## src/rtl/alu_arb_pkg.sv

```systemverilog
// Shared encodings for the round-robin ALU arbiter: ALU opcodes and FSM states.
package alu_arb_pkg;

    localparam logic [1:0] ALU_ADD = 2'b00;
    localparam logic [1:0] ALU_OR  = 2'b01;
    localparam logic [1:0] ALU_AND = 2'b10;
    localparam logic [1:0] ALU_XOR = 2'b11;

    typedef enum logic [1:0] {
        S_IDLE = 2'b00,
        S_EXEC = 2'b01,
        S_RESP = 2'b10
    } state_e;

endpackage

```

## src/rtl/alu_core.sv

```systemverilog
// Purely combinational W-bit ALU: ADD (carry dropped), OR, AND, XOR.
module alu_core
    import alu_arb_pkg::*;
#(
    parameter int W = 4
) (
    input  logic [W-1:0] a_i,
    input  logic [W-1:0] b_i,
    input  logic [1:0]   op_i,
    output logic [W-1:0] res_o
);

    // Select the operation; the sum is truncated to W bits so overflow wraps.
    always_comb begin
        res_o = '0;
        case (op_i)
            ALU_ADD: res_o = a_i + b_i;
            ALU_OR:  res_o = a_i | b_i;
            ALU_AND: res_o = a_i & b_i;
            ALU_XOR: res_o = a_i ^ b_i;
            default: res_o = '0;
        endcase
    end

endmodule

```

## src/rtl/alu_rr_arbiter.sv

```systemverilog
// Round-robin arbiter sharing one ALU among N_REQ requesters.
// IDLE grants one request, EXEC registers the ALU result, RESP holds it until
// the granted requester takes it; the pointer advances only on that handshake.
module alu_rr_arbiter
    import alu_arb_pkg::*;
#(
    parameter int N_REQ = 2,
    parameter int W     = 4
) (
    input  logic               clk,
    input  logic               rst_n,
    input  logic [N_REQ-1:0]   req_valid,
    output logic [N_REQ-1:0]   req_ready,
    input  logic [N_REQ*W-1:0] req_a,
    input  logic [N_REQ*W-1:0] req_b,
    input  logic [N_REQ*2-1:0] req_op,
    output logic [N_REQ-1:0]   rsp_valid,
    input  logic [N_REQ-1:0]   rsp_ready,
    output logic [W-1:0]       rsp_data,
    output logic               busy,
    output logic [1:0]         grant_id
);

    // Returns {found, index}: first valid requester scanning from ptr upwards, wrapping.
    function automatic logic [2:0] rr_pick(input logic [N_REQ-1:0] valid, input logic [1:0] ptr);
        logic [2:0] res;
        int         idx;
        res = 3'b000;
        // Scan from the farthest offset down so the nearest one to ptr wins.
        for (int k = N_REQ - 1; k >= 0; k--) begin
            idx = (int'(ptr) + k) % N_REQ;
            if (valid[idx]) begin
                res = {1'b1, idx[1:0]};
            end
        end
        return res;
    endfunction

    // Next pointer position after the given index, modulo N_REQ.
    function automatic logic [1:0] rr_inc(input logic [1:0] cur);
        int nxt;
        nxt = (int'(cur) + 1) % N_REQ;
        return nxt[1:0];
    endfunction

    state_e       state_q, state_d;
    logic [1:0]   rr_ptr_q, rr_ptr_d;
    logic [1:0]   grant_q, grant_d;
    logic [W-1:0] a_q, a_d;
    logic [W-1:0] b_q, b_d;
    logic [1:0]   op_q, op_d;
    logic [W-1:0] rsp_data_q, rsp_data_d;

    logic [2:0]   pick_s;
    logic         pick_found_s;
    logic [1:0]   pick_idx_s;
    logic [W-1:0] alu_res_s;
    logic         rsp_take_s;

    assign pick_s       = rr_pick(req_valid, rr_ptr_q);
    assign pick_found_s = pick_s[2];
    assign pick_idx_s   = pick_s[1:0];

    alu_core #(
        .W (W)
    ) u_alu_core (
        .a_i   (a_q),
        .b_i   (b_q),
        .op_i  (op_q),
        .res_o (alu_res_s)
    );

    // Only the granted requester's rsp_ready can complete a response.
    always_comb begin
        rsp_take_s = 1'b0;
        for (int i = 0; i < N_REQ; i++) begin
            if ((grant_q == i[1:0]) && rsp_ready[i]) begin
                rsp_take_s = 1'b1;
            end else begin
                rsp_take_s = rsp_take_s;
            end
        end
    end

    // Next-state, capture and request-ready logic of the arbiter FSM.
    always_comb begin
        state_d    = state_q;
        rr_ptr_d   = rr_ptr_q;
        grant_d    = grant_q;
        a_d        = a_q;
        b_d        = b_q;
        op_d       = op_q;
        rsp_data_d = rsp_data_q;
        req_ready  = '0;
        case (state_q)
            S_IDLE: begin
                if (pick_found_s) begin
                    // ready is raised only toward a valid requester, so the
                    // handshake always completes on this edge
                    for (int i = 0; i < N_REQ; i++) begin
                        req_ready[i] = (pick_idx_s == i[1:0]);
                    end
                    a_d     = req_a[int'(pick_idx_s)*W +: W];
                    b_d     = req_b[int'(pick_idx_s)*2*0 + int'(pick_idx_s)*W +: W];
                    op_d    = req_op[int'(pick_idx_s)*2 +: 2];
                    grant_d = pick_idx_s;
                    state_d = S_EXEC;
                end else begin
                    state_d = S_IDLE;
                end
            end
            S_EXEC: begin
                rsp_data_d = alu_res_s;
                state_d    = S_RESP;
            end
            S_RESP: begin
                if (rsp_take_s) begin
                    rr_ptr_d = rr_inc(grant_q);
                    state_d  = S_IDLE;
                end else begin
                    state_d  = S_RESP;
                end
            end
            default: begin
                state_d = S_IDLE;
            end
        endcase
    end

    // State and datapath registers; reset discards any in-flight operation.
    always_ff @(posedge clk or negedge rst_n) begin
        if (!rst_n) begin
            state_q    <= S_IDLE;
            rr_ptr_q   <= 2'b00;
            grant_q    <= 2'b00;
            a_q        <= '0;
            b_q        <= '0;
            op_q       <= 2'b00;
            rsp_data_q <= '0;
        end else begin
            state_q    <= state_d;
            rr_ptr_q   <= rr_ptr_d;
            grant_q    <= grant_d;
            a_q        <= a_d;
            b_q        <= b_d;
            op_q       <= op_d;
            rsp_data_q <= rsp_data_d;
        end
    end

    // Response valid is a one-hot decode of the registered grant while in RESP.
    always_comb begin
        rsp_valid = '0;
        for (int i = 0; i < N_REQ; i++) begin
            rsp_valid[i] = (state_q == S_RESP) && (grant_q == i[1:0]);
        end
    end

    assign rsp_data = rsp_data_q;
    assign busy     = (state_q != S_IDLE);
    assign grant_id = grant_q;

endmodule

```

## config.mk

```make
export PLATFORM = asap7
export DESIGN_NAME = alu_rr_arbiter
export DESIGN_NICKNAME = d
export VERILOG_FILES = /design/src/rtl/alu_arb_pkg.sv /design/src/rtl/alu_core.sv /design/src/rtl/alu_rr_arbiter.sv
export SDC_FILE = /design/constraint.sdc
export NUM_CORES = 1
export LEC_CHECK = 0
export ABC_AREA = 1
export CORE_UTILIZATION = 40
export CORNER = TC
export DETAILED_ROUTE_END_ITERATION = 6
export DONT_BUFFER_PORTS = 1
export SYNTH_ARGS = -nofsm -noshare
export SYNTH_HDL_FRONTEND = slang
export SYNTH_HIERARCHICAL = 1
export SYNTH_MINIMUM_KEEP_SIZE = 0
export SYNTH_SLANG_ARGS = --single-unit
```

## constraint.sdc

```tcl
# times in ps, capacitances in fF
create_clock -name clk -period 220 [get_ports clk]
set_clock_uncertainty 15 [all_clocks]
set_input_delay 22 -clock clk [delete_from_list [all_inputs] [get_ports clk]]
set_output_delay 22 -clock clk [all_outputs]
set_load 2 [all_outputs]
```

==> flow_metrics.py, run 1 <==
metrics = {
    "run_status": {
        "status": "finished with violations",
        "violations": "setup timing",
    },
    "logic_synthesis": {
        "synth_top_area_cell": "DFFASRHQNx1",
        "synth_top_area_share_pct": 34.8,
        "synthFlopType": "DFFASRHQNx1",
        "synth-simple-area-share_pct": 21.5,
        "ys_top_cells_by_count": "OAI21x1, INVx1, DFFASRHQNx1",
        "ys_ff_latch": 18,
        "syn_inst": 151,
        "synth_fa_ha_area_share_pct": 1.04,
        "synth.area.top_cells": "DFFASRHQNx1, OAI21x1, NOR2x1",
        "netlist_area_um2": 19.6,
        "synthXorXnorAreaFrac_pct": 1.64,
        "synth_compound_area_share_pct": 29.8,
        "yosys_warnings": 33,
        "yosysMostFrequentCell": "OAI21x1",
        "synth-async-reset-ratio_pct": 100,
        "synth.avg_cell_area_um2": 0.130,
        "yosysUniqueCellTypes": 26,
        "synth_comb_area_leader": "compound AO/OA/AOI/OAI gates",
        "synth_seq_area_share_pct": 34.8,
    },
    "worst_setup_path": {
        "crit_family": "flip-flops",
        "cp-startpoint": "rr_ptr_q[0]$_DFFE_PN0P_",
        "path_cells": "AOI21x1 > INVx2 > BUFx6f > AND2x4",
        "worst-r2r-cell-count": 6,
        "crit_required_ps": 183,
        "critical_path_depth": 4,
        "r2r-end": "rsp_data[1]$_DFFE_PN0P_",
        "end_kind": "primary output",
        "rrSetupSlack_ps": -8,
        "cp.buffers_inverters": 2,
        "critPathMaxStageDelay_ps": 73,
        "cp_slowest_cell": "DFFASRHQNx1",
        "rr_startpoint": "b_q[1]$_DFFE_PN0P_",
        "critPathMaxFanout": 2,
        "startpoint_type": "flop",
        "critPathKind": "reg2out",
        "critPathCapture": "req_ready[0]",
        "arrival_ps": 195,
    },
    "die": {
        "die_x_um": 9.00,
        "initial_utilization_pct": 41.7,
        "die_y_um": 9.00,
        "coreArea_um2": 47.0,
        "die-area_um2": 81.0,
        "io-pin-count": 37,
        "num_rows": 25,
    },
    "sta": {
        "timing.fmax_mhz": 4310,
        "tns_ps": -62.5,
        "tightest_slew_ps": 80.1,
        "finalCriticalPeriod_ps": 232,
        "slew_headroom_pct": 75.0,
        "slew_violations": 0,
        "finalHoldViolCount": 0,
        "rsz0062_at_grt": "true",
        "setup_viol": 13,
        "fin_crit_sh_pct": 106,
        "fin_ws_ps": -12.3,
    },
    "routing": {
        "wl_per_cell_um": 1.37,
        "wl_m4_um": 34,
        "wl_m2_um": 145,
        "wl_m3_um": 230,
        "drtIter0Drc": 9,
        "viasPerCell": 5.20,
        "drcViolationCount": 0,
        "wl_um": 433,
        "routed-via-count": 1643,
        "ant_nets": 0,
        "drtPass1Iterations": 3,
    },
    "final_layout": {
        "nets": 295,
        "fillers": 231,
        "area_growth_pct": 51.8,
        "drive_above_1_share_pct": 54.9,
        "fin_area_um2": 29.7,
        "n_antenna_cell": 0,
    },
    "placement": {
        "place_congestion": 0.496,
        "io_buffers": 0,
        "dp_hpwl_um": 280,
        "place_area_um2": 22.6,
    },
    "power_and_ir_drop": {
        "max-vdd-ir-drop_uv": 6130,
        "power.density_mw_per_mm2": 28800,
        "leakagePower_nw": 21.3,
    },
    "hold_path": {
        "hp-class": "in2async",
    },
    "clock_network": {
        "cts.sinks": 18,
        "cts_buffer_depth": 2,
        "cts_root_buf": "BUFx2",
        "clkTransAtPathRegs_ps": 32,
        "h-tree-depth": 1,
        "clk_latency_ps": 45,
        "cts_tree": "built",
        "numCtsBuffers": 3,
    },
    "grt": {
        "gr-total-overflow": 0,
        "grt_max_degree": 19,
        "grtUsageTotal_pct": 7.31,
        "grt_pass1_wl_um": 729,
        "grt_pass1_vias": 1701,
    },
    "job": {
        "maxCapViolations": 0,
    },
}
-- worst register-to-register path: cells and delay by family (launching register included) --
kind / cells / stage delay (ps)
compound gates: 3 / 72
flops: 1 / 64
fa+ha+maj: 1 / 44
buf+inv: 2 / 33
-- placed cells by master (no fill, tap or decap), drive strengths merged --
cell / instances
FA: 1
XOR2: 2
AO21: 3
NAND2: 17
AND3: 1
AOI21: 3
BUF: 106
AND4: 1
OR2: 1
TIELO: 1
INV: 25
OAI22: 1
OAI21: 37
TIEHI: 18
AND2: 3
OA22: 1
OA21: 6
DFFASRHQN: 18
NOR2: 21
-- state kept, by name, indices dropped and copies added (netlist names) --
| name | cells |
|---|---|
| a_q | 4 |
| b_q | 4 |
| grant_id | 1 |
| op_q | 2 |
| rr_ptr_q | 1 |
| rsp_data | 4 |
| state_q | 2 |
-- layout make-up --
cell class              count  area (um^2)  area share (%)
multi-input cells          98         10.9            36.6
clock buffers               3        0.219           0.735
flip-flops and latches     18         6.82            22.9
tie cells                  19        0.831            2.79
inverters                  25         1.33            4.46
well taps                  50         1.46            4.90
repair buffers            103         8.21            27.6
-- metal layers --
metal,GRT usage (%),vias up,part of all wire [%]
M1,-,683,-
M2,13.9,865,33
M3,16.3,70,53
M4,2.31,25,7.9
M5,2.80,0,5.3
M6,0,0,0
M7,0,-,0
-- power by group --
group	switching, W	internal (W)
combinational	0.000328	0.000283
clock	0.0000300	0.0000143
sequential	0.0000324	0.000170
-- logic make-up after synthesis --
| group | count (synthesis) |
|---|---|
| xor+xnor | 2 |
| compound gates | 51 |
| flops | 18 |
| other cells | 2 |
| fa+ha+maj | 1 |
| simple gates | 44 |
| buf+inv | 33 |
-- per-stage QoR --
stage	hold WS [ps]	cells	worst slack (ps)	total power (W)	util, %
after floorplan	-14.2	168	-5.58	0.000650	-
after global placement	-13.7	227	-4.65	0.000712	48.0
after detailed placement	-13.7	227	-8.40	0.000721	48.0
after CTS	1.30	310	-11.7	0.000837	62.0
after global routing	2.18	316	-17.3	0.000892	63.3
final	0.109	316	-12.3	0.000857	63.3
-- timing repair --
item / in CTS / in global routing
hold buffers: 71 / 0
setup buffers: 9 / 6
resized for setup: 15 / 1
pin swaps: 7 / 5
endpoints found under the hold margin: 31 / 0
setup endpoints to repair: 9 / 17
-- how the worst min path moves through the flow --
stage / cells past startpoint / slack (ps) / endpoint
2_1_floorplan: 0 / -14 / a_q[0]$_DFFE_PN0P_
3_3_place_gp: 0 / -14 / rr_ptr_q[0]$_DFFE_PN0P_
3_5_place_dp: 0 / -14 / rr_ptr_q[0]$_DFFE_PN0P_
4_1_cts: 3 / 1 / b_q[1]$_DFFE_PN0P_
5_1_grt: 3 / 2 / grant_id[0]$_DFFE_PN0P_
6_report: 3 / 0.1 / grant_id[0]$_DFFE_PN0P_
No activity file was read; power rests on OpenSTA's default activity.
==> inputs of run 2 (changes only) <==
Settings changed: CTS_BUF_LIST from default to BUFx8_ASAP7_75t_R.
==> run 2 against run 1 <==
Net effect: the run still ends with setup timing unresolved; via count down 5.1%; setup slack improved by 6.3 ps; clock-buffer cell count did not move; utilization shrank 3.3 points; design area shrank 5.3%; sequential power hardly changed; worst hold slack better by 1.0 ps; combinational power down 3.4%; global-route usage decreased by 0.63 points; critical path type unchanged; largest power group unchanged.
==> flow_metrics.py, run 2 (synthesized netlist as in run 1, its figures left out) <==
metrics = {
    "sta": {
        "finalCriticalPeriod_ps": 226,
        "tightest_slew_ps": 79.9,
        "fin_ws_ps": -5.98,
        "finalHoldViolCount": 0,
        "setup_viol": 3,
        "tns_ps": -11.7,
        "slew_violations": 0,
        "timing.hold.ws_ps": 1.11,
        "slew_headroom_pct": 75.0,
        "fin_crit_sh_pct": 103,
        "timing.fmax_mhz": 4430,
        "rsz0062_at_grt": "true",
    },
    "power_and_ir_drop": {
        "pwr-share-comb_pct": 67.8,
        "p_switching_w": 0.000381,
        "max-vdd-ir-drop_uv": 7190,
        "power.density_mw_per_mm2": 30900,
        "pwr-share-seq_pct": 23.4,
        "power.share.clock_pct": 8.9,
        "p_sw_share_pct": 43.8,
        "leakagePower_nw": 20.1,
        "p_int_w": 0.000490,
    },
    "worst_setup_path": {
        "crit_required_ps": 183,
        "rrSetupSlack_ps": -2,
        "critPathKind": "reg2out",
        "end_kind": "primary output",
        "critPathMaxFanout": 4,
        "rr_startpoint": "b_q[0]$_DFFE_PN0P_",
        "arrival_ps": 189,
        "startpoint_type": "flop",
        "r2r-end": "rsp_data[1]$_DFFE_PN0P_",
        "cp-startpoint": "state_q[0]$_DFF_PN0_",
        "worst-r2r-cell-count": 6,
    },
    "placement": {
        "placed_cells": 227,
        "dp_hpwl_um": 280,
        "place_congestion": 0.496,
        "io_buffers": 0,
    },
    "grt": {
        "gr-total-overflow": 0,
        "grtUsageTotal_pct": 6.68,
        "grt_max_degree": 19,
        "grt_pass1_wl_um": 676,
        "grt_pass1_vias": 1603,
    },
    "routing": {
        "drcViolationCount": 0,
        "ant_nets": 0,
        "drtPass1Iterations": 4,
        "wl_per_cell_um": 1.35,
        "drtIter0Drc": 3,
        "viasPerCell": 5.34,
        "wl_um": 395,
        "routed-via-count": 1560,
    },
    "die": {
        "die_y_um": 9.00,
        "coreArea_um2": 47.0,
        "die_x_um": 9.00,
        "initial_utilization_pct": 41.7,
        "num_rows": 25,
        "die-area_um2": 81.0,
        "io-pin-count": 37,
    },
    "final_layout": {
        "finish.utilization_pct": 59.9,
        "fillers": 231,
        "seq_area_um2": 6.82,
        "fin_cells": 292,
        "drive_above_1_share_pct": 49.2,
        "nets": 271,
        "area_growth_pct": 43.7,
        "layout_common_cells": "BUFx2, OAI21x1, BUFx3, DFFASRHQNx1, TIEHIx1",
        "n_antenna_cell": 0,
        "final_common_cell": "BUFx2",
        "multi_input_area_um2": 10.8,
    },
    "clock_network": {
        "clkTransAtPathRegs_ps": 14,
        "cts_tree": "built",
        "clk_latency_ps": 44,
        "h-tree-depth": 1,
        "cts_buffer_depth": 2,
        "cts_root_buf": "BUFx8",
        "numCtsBuffers": 3,
        "cts.sinks": 18,
    },
    "run_status": {
        "violations": "setup timing",
        "status": "finished with violations",
    },
    "job": {
        "maxCapViolations": 0,
    },
    "hold_path": {
        "hp-class": "in2reg",
        "whs_endpoint": "state_q[0]$_DFF_PN0_",
        "min-delay-start": "req_valid[1]",
        "hold_depth": 3,
    },
}
==> run 2: worst max-delay path by stage <==
stage                                    to  cells past startpoint
global route        rsp_data[1]$_DFFE_PN0P_                      6
detailed placement  rsp_data[1]$_DFFE_PN0P_                      6
finish                         req_ready[1]                      4
CTS                            req_ready[0]                      4
global placement    rsp_data[1]$_DFFE_PN0P_                      6
floorplan           rsp_data[1]$_DFFE_PN0P_                      6
==> run 2: metrics by stage <==
step                worst slack (ps)  cell area, um^2  power, W
floorplan                      -5.58             20.4  0.000650
global placement               -4.65             22.6  0.000712
detailed placement             -8.40             22.6  0.000721
CTS                            -6.00             27.9  0.000861
global route                   -11.5             28.2  0.000907
finish                         -5.98             28.2  0.000871
==> run 2: routing by layer <==
metal | wire length (um) | track usage, % | vias to the layer above
M4 | 42 | 2.89 | 22
M7 | 0 | 0 | -
M2 | 128 | 12.3 | 825
M6 | 0 | 0 | 0
M5 | 19 | 2.31 | 0
M3 | 204 | 14.8 | 78
M1 | - | - | 635
==> run 2: worst max-delay path: stages (launching register included) <==
cell         delay (ps)
DFFASRHQNx1          69
NAND2x2              25
NOR2x2               22
NAND2x2              16
INVx2                11
==> run 2: area by class of cell <==
class | instances | share of cell area (%)
flip-flops and latches | 18 | 24.2
clock buffers | 3 | 1.86
tie cells | 19 | 2.95
repair buffers | 79 | 22.9
well taps | 50 | 5.18
inverters | 25 | 4.66
multi-input cells | 98 | 38.2
==> run 2: power by group through the flow <==
stage,combinational (W),sequential (W),clock (W)
final,0.000590,0.000204,0.0000771
after global routing,0.000619,0.000207,0.0000813
after CTS,0.000580,0.000203,0.0000774
after detailed placement,0.000515,0.000206,0
after global placement,0.000507,0.000205,0
after floorplan,0.000448,0.000203,0
==> run 2: what timing repair did <==
action,4_1_cts,5_1_grt
hold endpoints to repair,30,0
cloned,0,0
pin swaps,6,6
setup buffers,10,4
hold buffers,49,0
setup endpoints to repair,8,9
gates resized for setup,11,3
==> inputs of run 3 (changes only) <==
Clock period 220 ps to 207 ps, I/O delays scaled along.
==> run 3 against run 2 <==
Net effect: the flow still finishes with violations (setup timing); global-route usage up 0.67 points; critical path type unchanged; largest power group unchanged; clock power increased by 30%; routed wire length increased by 11%; critical path depth unchanged; register-to-register slack worse by 20 ps; clock-buffer cell count increased by 1; setup slack got worse by 17 ps; sequential power is 7% higher; critical endpoint unchanged; power grew 18%; combinational power grew 20%; sequential share of layout area down 2.2 points.
==> flow_metrics.py, run 3 (synthesized netlist as in run 1, its figures left out) <==
metrics = {
    "run_status": {
        "status": "finished with violations",
        "violations": "setup timing",
    },
    "routing": {
        "viasPerCell": 5.26,
        "ant_nets": 0,
        "drtIter0Drc": 12,
        "wl_um": 438,
        "routed-via-count": 1678,
        "wl_per_cell_um": 1.37,
        "drtPass1Iterations": 2,
        "drcViolationCount": 0,
    },
    "sta": {
        "fin_crit_sh_pct": 111,
        "timing.hold.ws_ps": 0.0731,
        "slew_headroom_pct": 74.6,
        "fin_ws_ps": -23.1,
        "tightest_slew_ps": 81.3,
        "rsz0062_at_grt": "true",
        "finalHoldViolCount": 0,
        "setup_viol": 19,
        "slew_violations": 0,
        "finalCriticalPeriod_ps": 230,
        "timing.fmax_mhz": 4350,
    },
    "hold_path": {
        "hp-class": "in2async",
    },
    "clock_network": {
        "clk_latency_ps": 45,
        "cts_root_buf": "BUFx8",
        "cts_buffer_depth": 2,
        "numCtsBuffers": 3,
        "h-tree-depth": 1,
        "clkTransAtPathRegs_ps": 15,
        "cts.sinks": 18,
        "cts_tree": "built",
    },
    "final_layout": {
        "drive_above_1_share_pct": 55.8,
        "fin_area_um2": 30.9,
        "area_growth_pct": 57.8,
        "fillers": 225,
        "n_antenna_cell": 0,
        "nets": 297,
        "final_common_cell": "BUFx2",
        "fin_cells": 319,
        "multi_input_area_um2": 10.9,
        "layout_common_cells": "BUFx2, OAI21x1, BUFx3, DFFASRHQNx1, TIEHIx1",
        "seq_area_um2": 6.82,
    },
    "die": {
        "initial_utilization_pct": 41.7,
        "die_y_um": 9.00,
        "io-pin-count": 37,
        "coreArea_um2": 47.0,
        "die_x_um": 9.00,
        "die-area_um2": 81.0,
        "num_rows": 25,
    },
    "worst_setup_path": {
        "cp_slowest_cell": "DFFASRHQNx1",
        "crit_required_ps": 171,
        "worst-r2r-cell-count": 6,
        "cp.buffers_inverters": 1,
        "critPathKind": "reg2out",
        "crit_top_cell": "NAND2x2",
        "critical_path_depth": 4,
        "crit_family": "flip-flops",
        "startpoint_type": "flop",
        "end_kind": "primary output",
        "path_cells": "NAND2x2 > NOR2x2 > NAND2x2 > INVx2",
        "arrival_ps": 194,
        "critPathMaxFanout": 5,
        "critPathMaxStageDelay_ps": 73,
    },
    "power_and_ir_drop": {
        "max-vdd-ir-drop_uv": 6830,
        "leakagePower_nw": 23.3,
        "power.density_mw_per_mm2": 33200,
    },
    "grt": {
        "gr-total-overflow": 0,
        "grt_pass1_vias": 1711,
        "grt_max_degree": 19,
        "grt_pass1_wl_um": 738,
        "grtUsageTotal_pct": 7.35,
    },
    "placement": {
        "place_congestion": 0.508,
        "post-place-ws_ps": -21.2,
        "dp_hpwl_um": 290,
        "place_area_um2": 23.2,
        "placed_cells": 234,
        "io_buffers": 0,
    },
    "job": {
        "maxCapViolations": 0,
    },
}
==> run 3: changes by cell type in the layout (fill, tap and decap cells not counted), sizes merged <==
cell  previous run  this run
BUF             82       109
==> run 3: layout make-up <==
class                      instances  share of cell area [%]
tap                               50                    4.71
sequential                        18                    22.1
tie                               19                    2.69
multi-input combinational         98                    35.2
inverter                          25                    4.34
clock buffer                       4                    2.26
timing repair buffer             105                    28.8
==> run 3: power by group <==
group | internal (W) | switching (W)
logic | 0.000350 | 0.000359
registers | 0.000182 | 0.0000356
clock network | 0.0000654 | 0.0000349
==> run 3: metrics by stage <==
| stage | total power [W] | setup TNS [ps] | utilization (%) |
|---|---|---|---|
| 6_report | 0.00103 | -231 | 65.8 |
| 5_1_grt | 0.00107 | -363 | 65.8 |
| 3_3_place_gp | 0.000792 | -30.6 | 49.4 |
| 4_1_cts | 0.000984 | -153 | 63.7 |
| 3_5_place_dp | 0.000802 | -45.5 | 49.4 |
| 2_1_floorplan | 0.000695 | -40.2 | - |
==> run 3: worst reg2reg max path, delay by kind of cell, from the launching register on <==
| family | cells | stage delay (ps) |
|---|---|---|
| DFF | 1 | 62 |
| buffers and inverters | 1 | 17 |
| adders and majority gates | 1 | 46 |
| and+or+nand+nor | 1 | 15 |
| AOI/OAI and AO/OA | 3 | 71 |
==> run 3: metal layers <==
| layer | vias up | wire (um) | GRT usage, % |
|---|---|---|---|
| M1 | 688 | - | - |
| M2 | 880 | 149 | 13.4 |
| M3 | 82 | 231 | 16.5 |
| M4 | 26 | 32 | 2.41 |
| M5 | 2 | 24 | 3.24 |
| M6 | 0 | 0 | 0 |
| M7 | - | 0 | 0 |
==> run 3: path summary, 6_finish.rpt <==
path                                          from                      end  slack, ps
max                           state_q[1]$_DFF_PN0_             req_ready[1]        -23
min                                          rst_n       a_q[1]$_DFFE_PN0P_       0.07
max reg2reg                     b_q[0]$_DFFE_PN0P_  rsp_data[1]$_DFFE_PN0P_        -22
min reg2reg                grant_id[0]$_DFFE_PN0P_  grant_id[0]$_DFFE_PN0P_         55
max in group asynchronous                    rst_n       a_q[0]$_DFFE_PN0P_        155
min in group clk                          req_a[5]       a_q[1]$_DFFE_PN0P_        0.2
==> run 3: timing repair <==
item                                    in CTS  in global routing
cloned                                       0                  0
resized for setup                           13                  6
setup buffers                               10                  6
endpoints found under the setup margin       9                 19
hold buffers                                65                  1
endpoints found under the hold margin       31                  1
pin swaps                                    7                  6
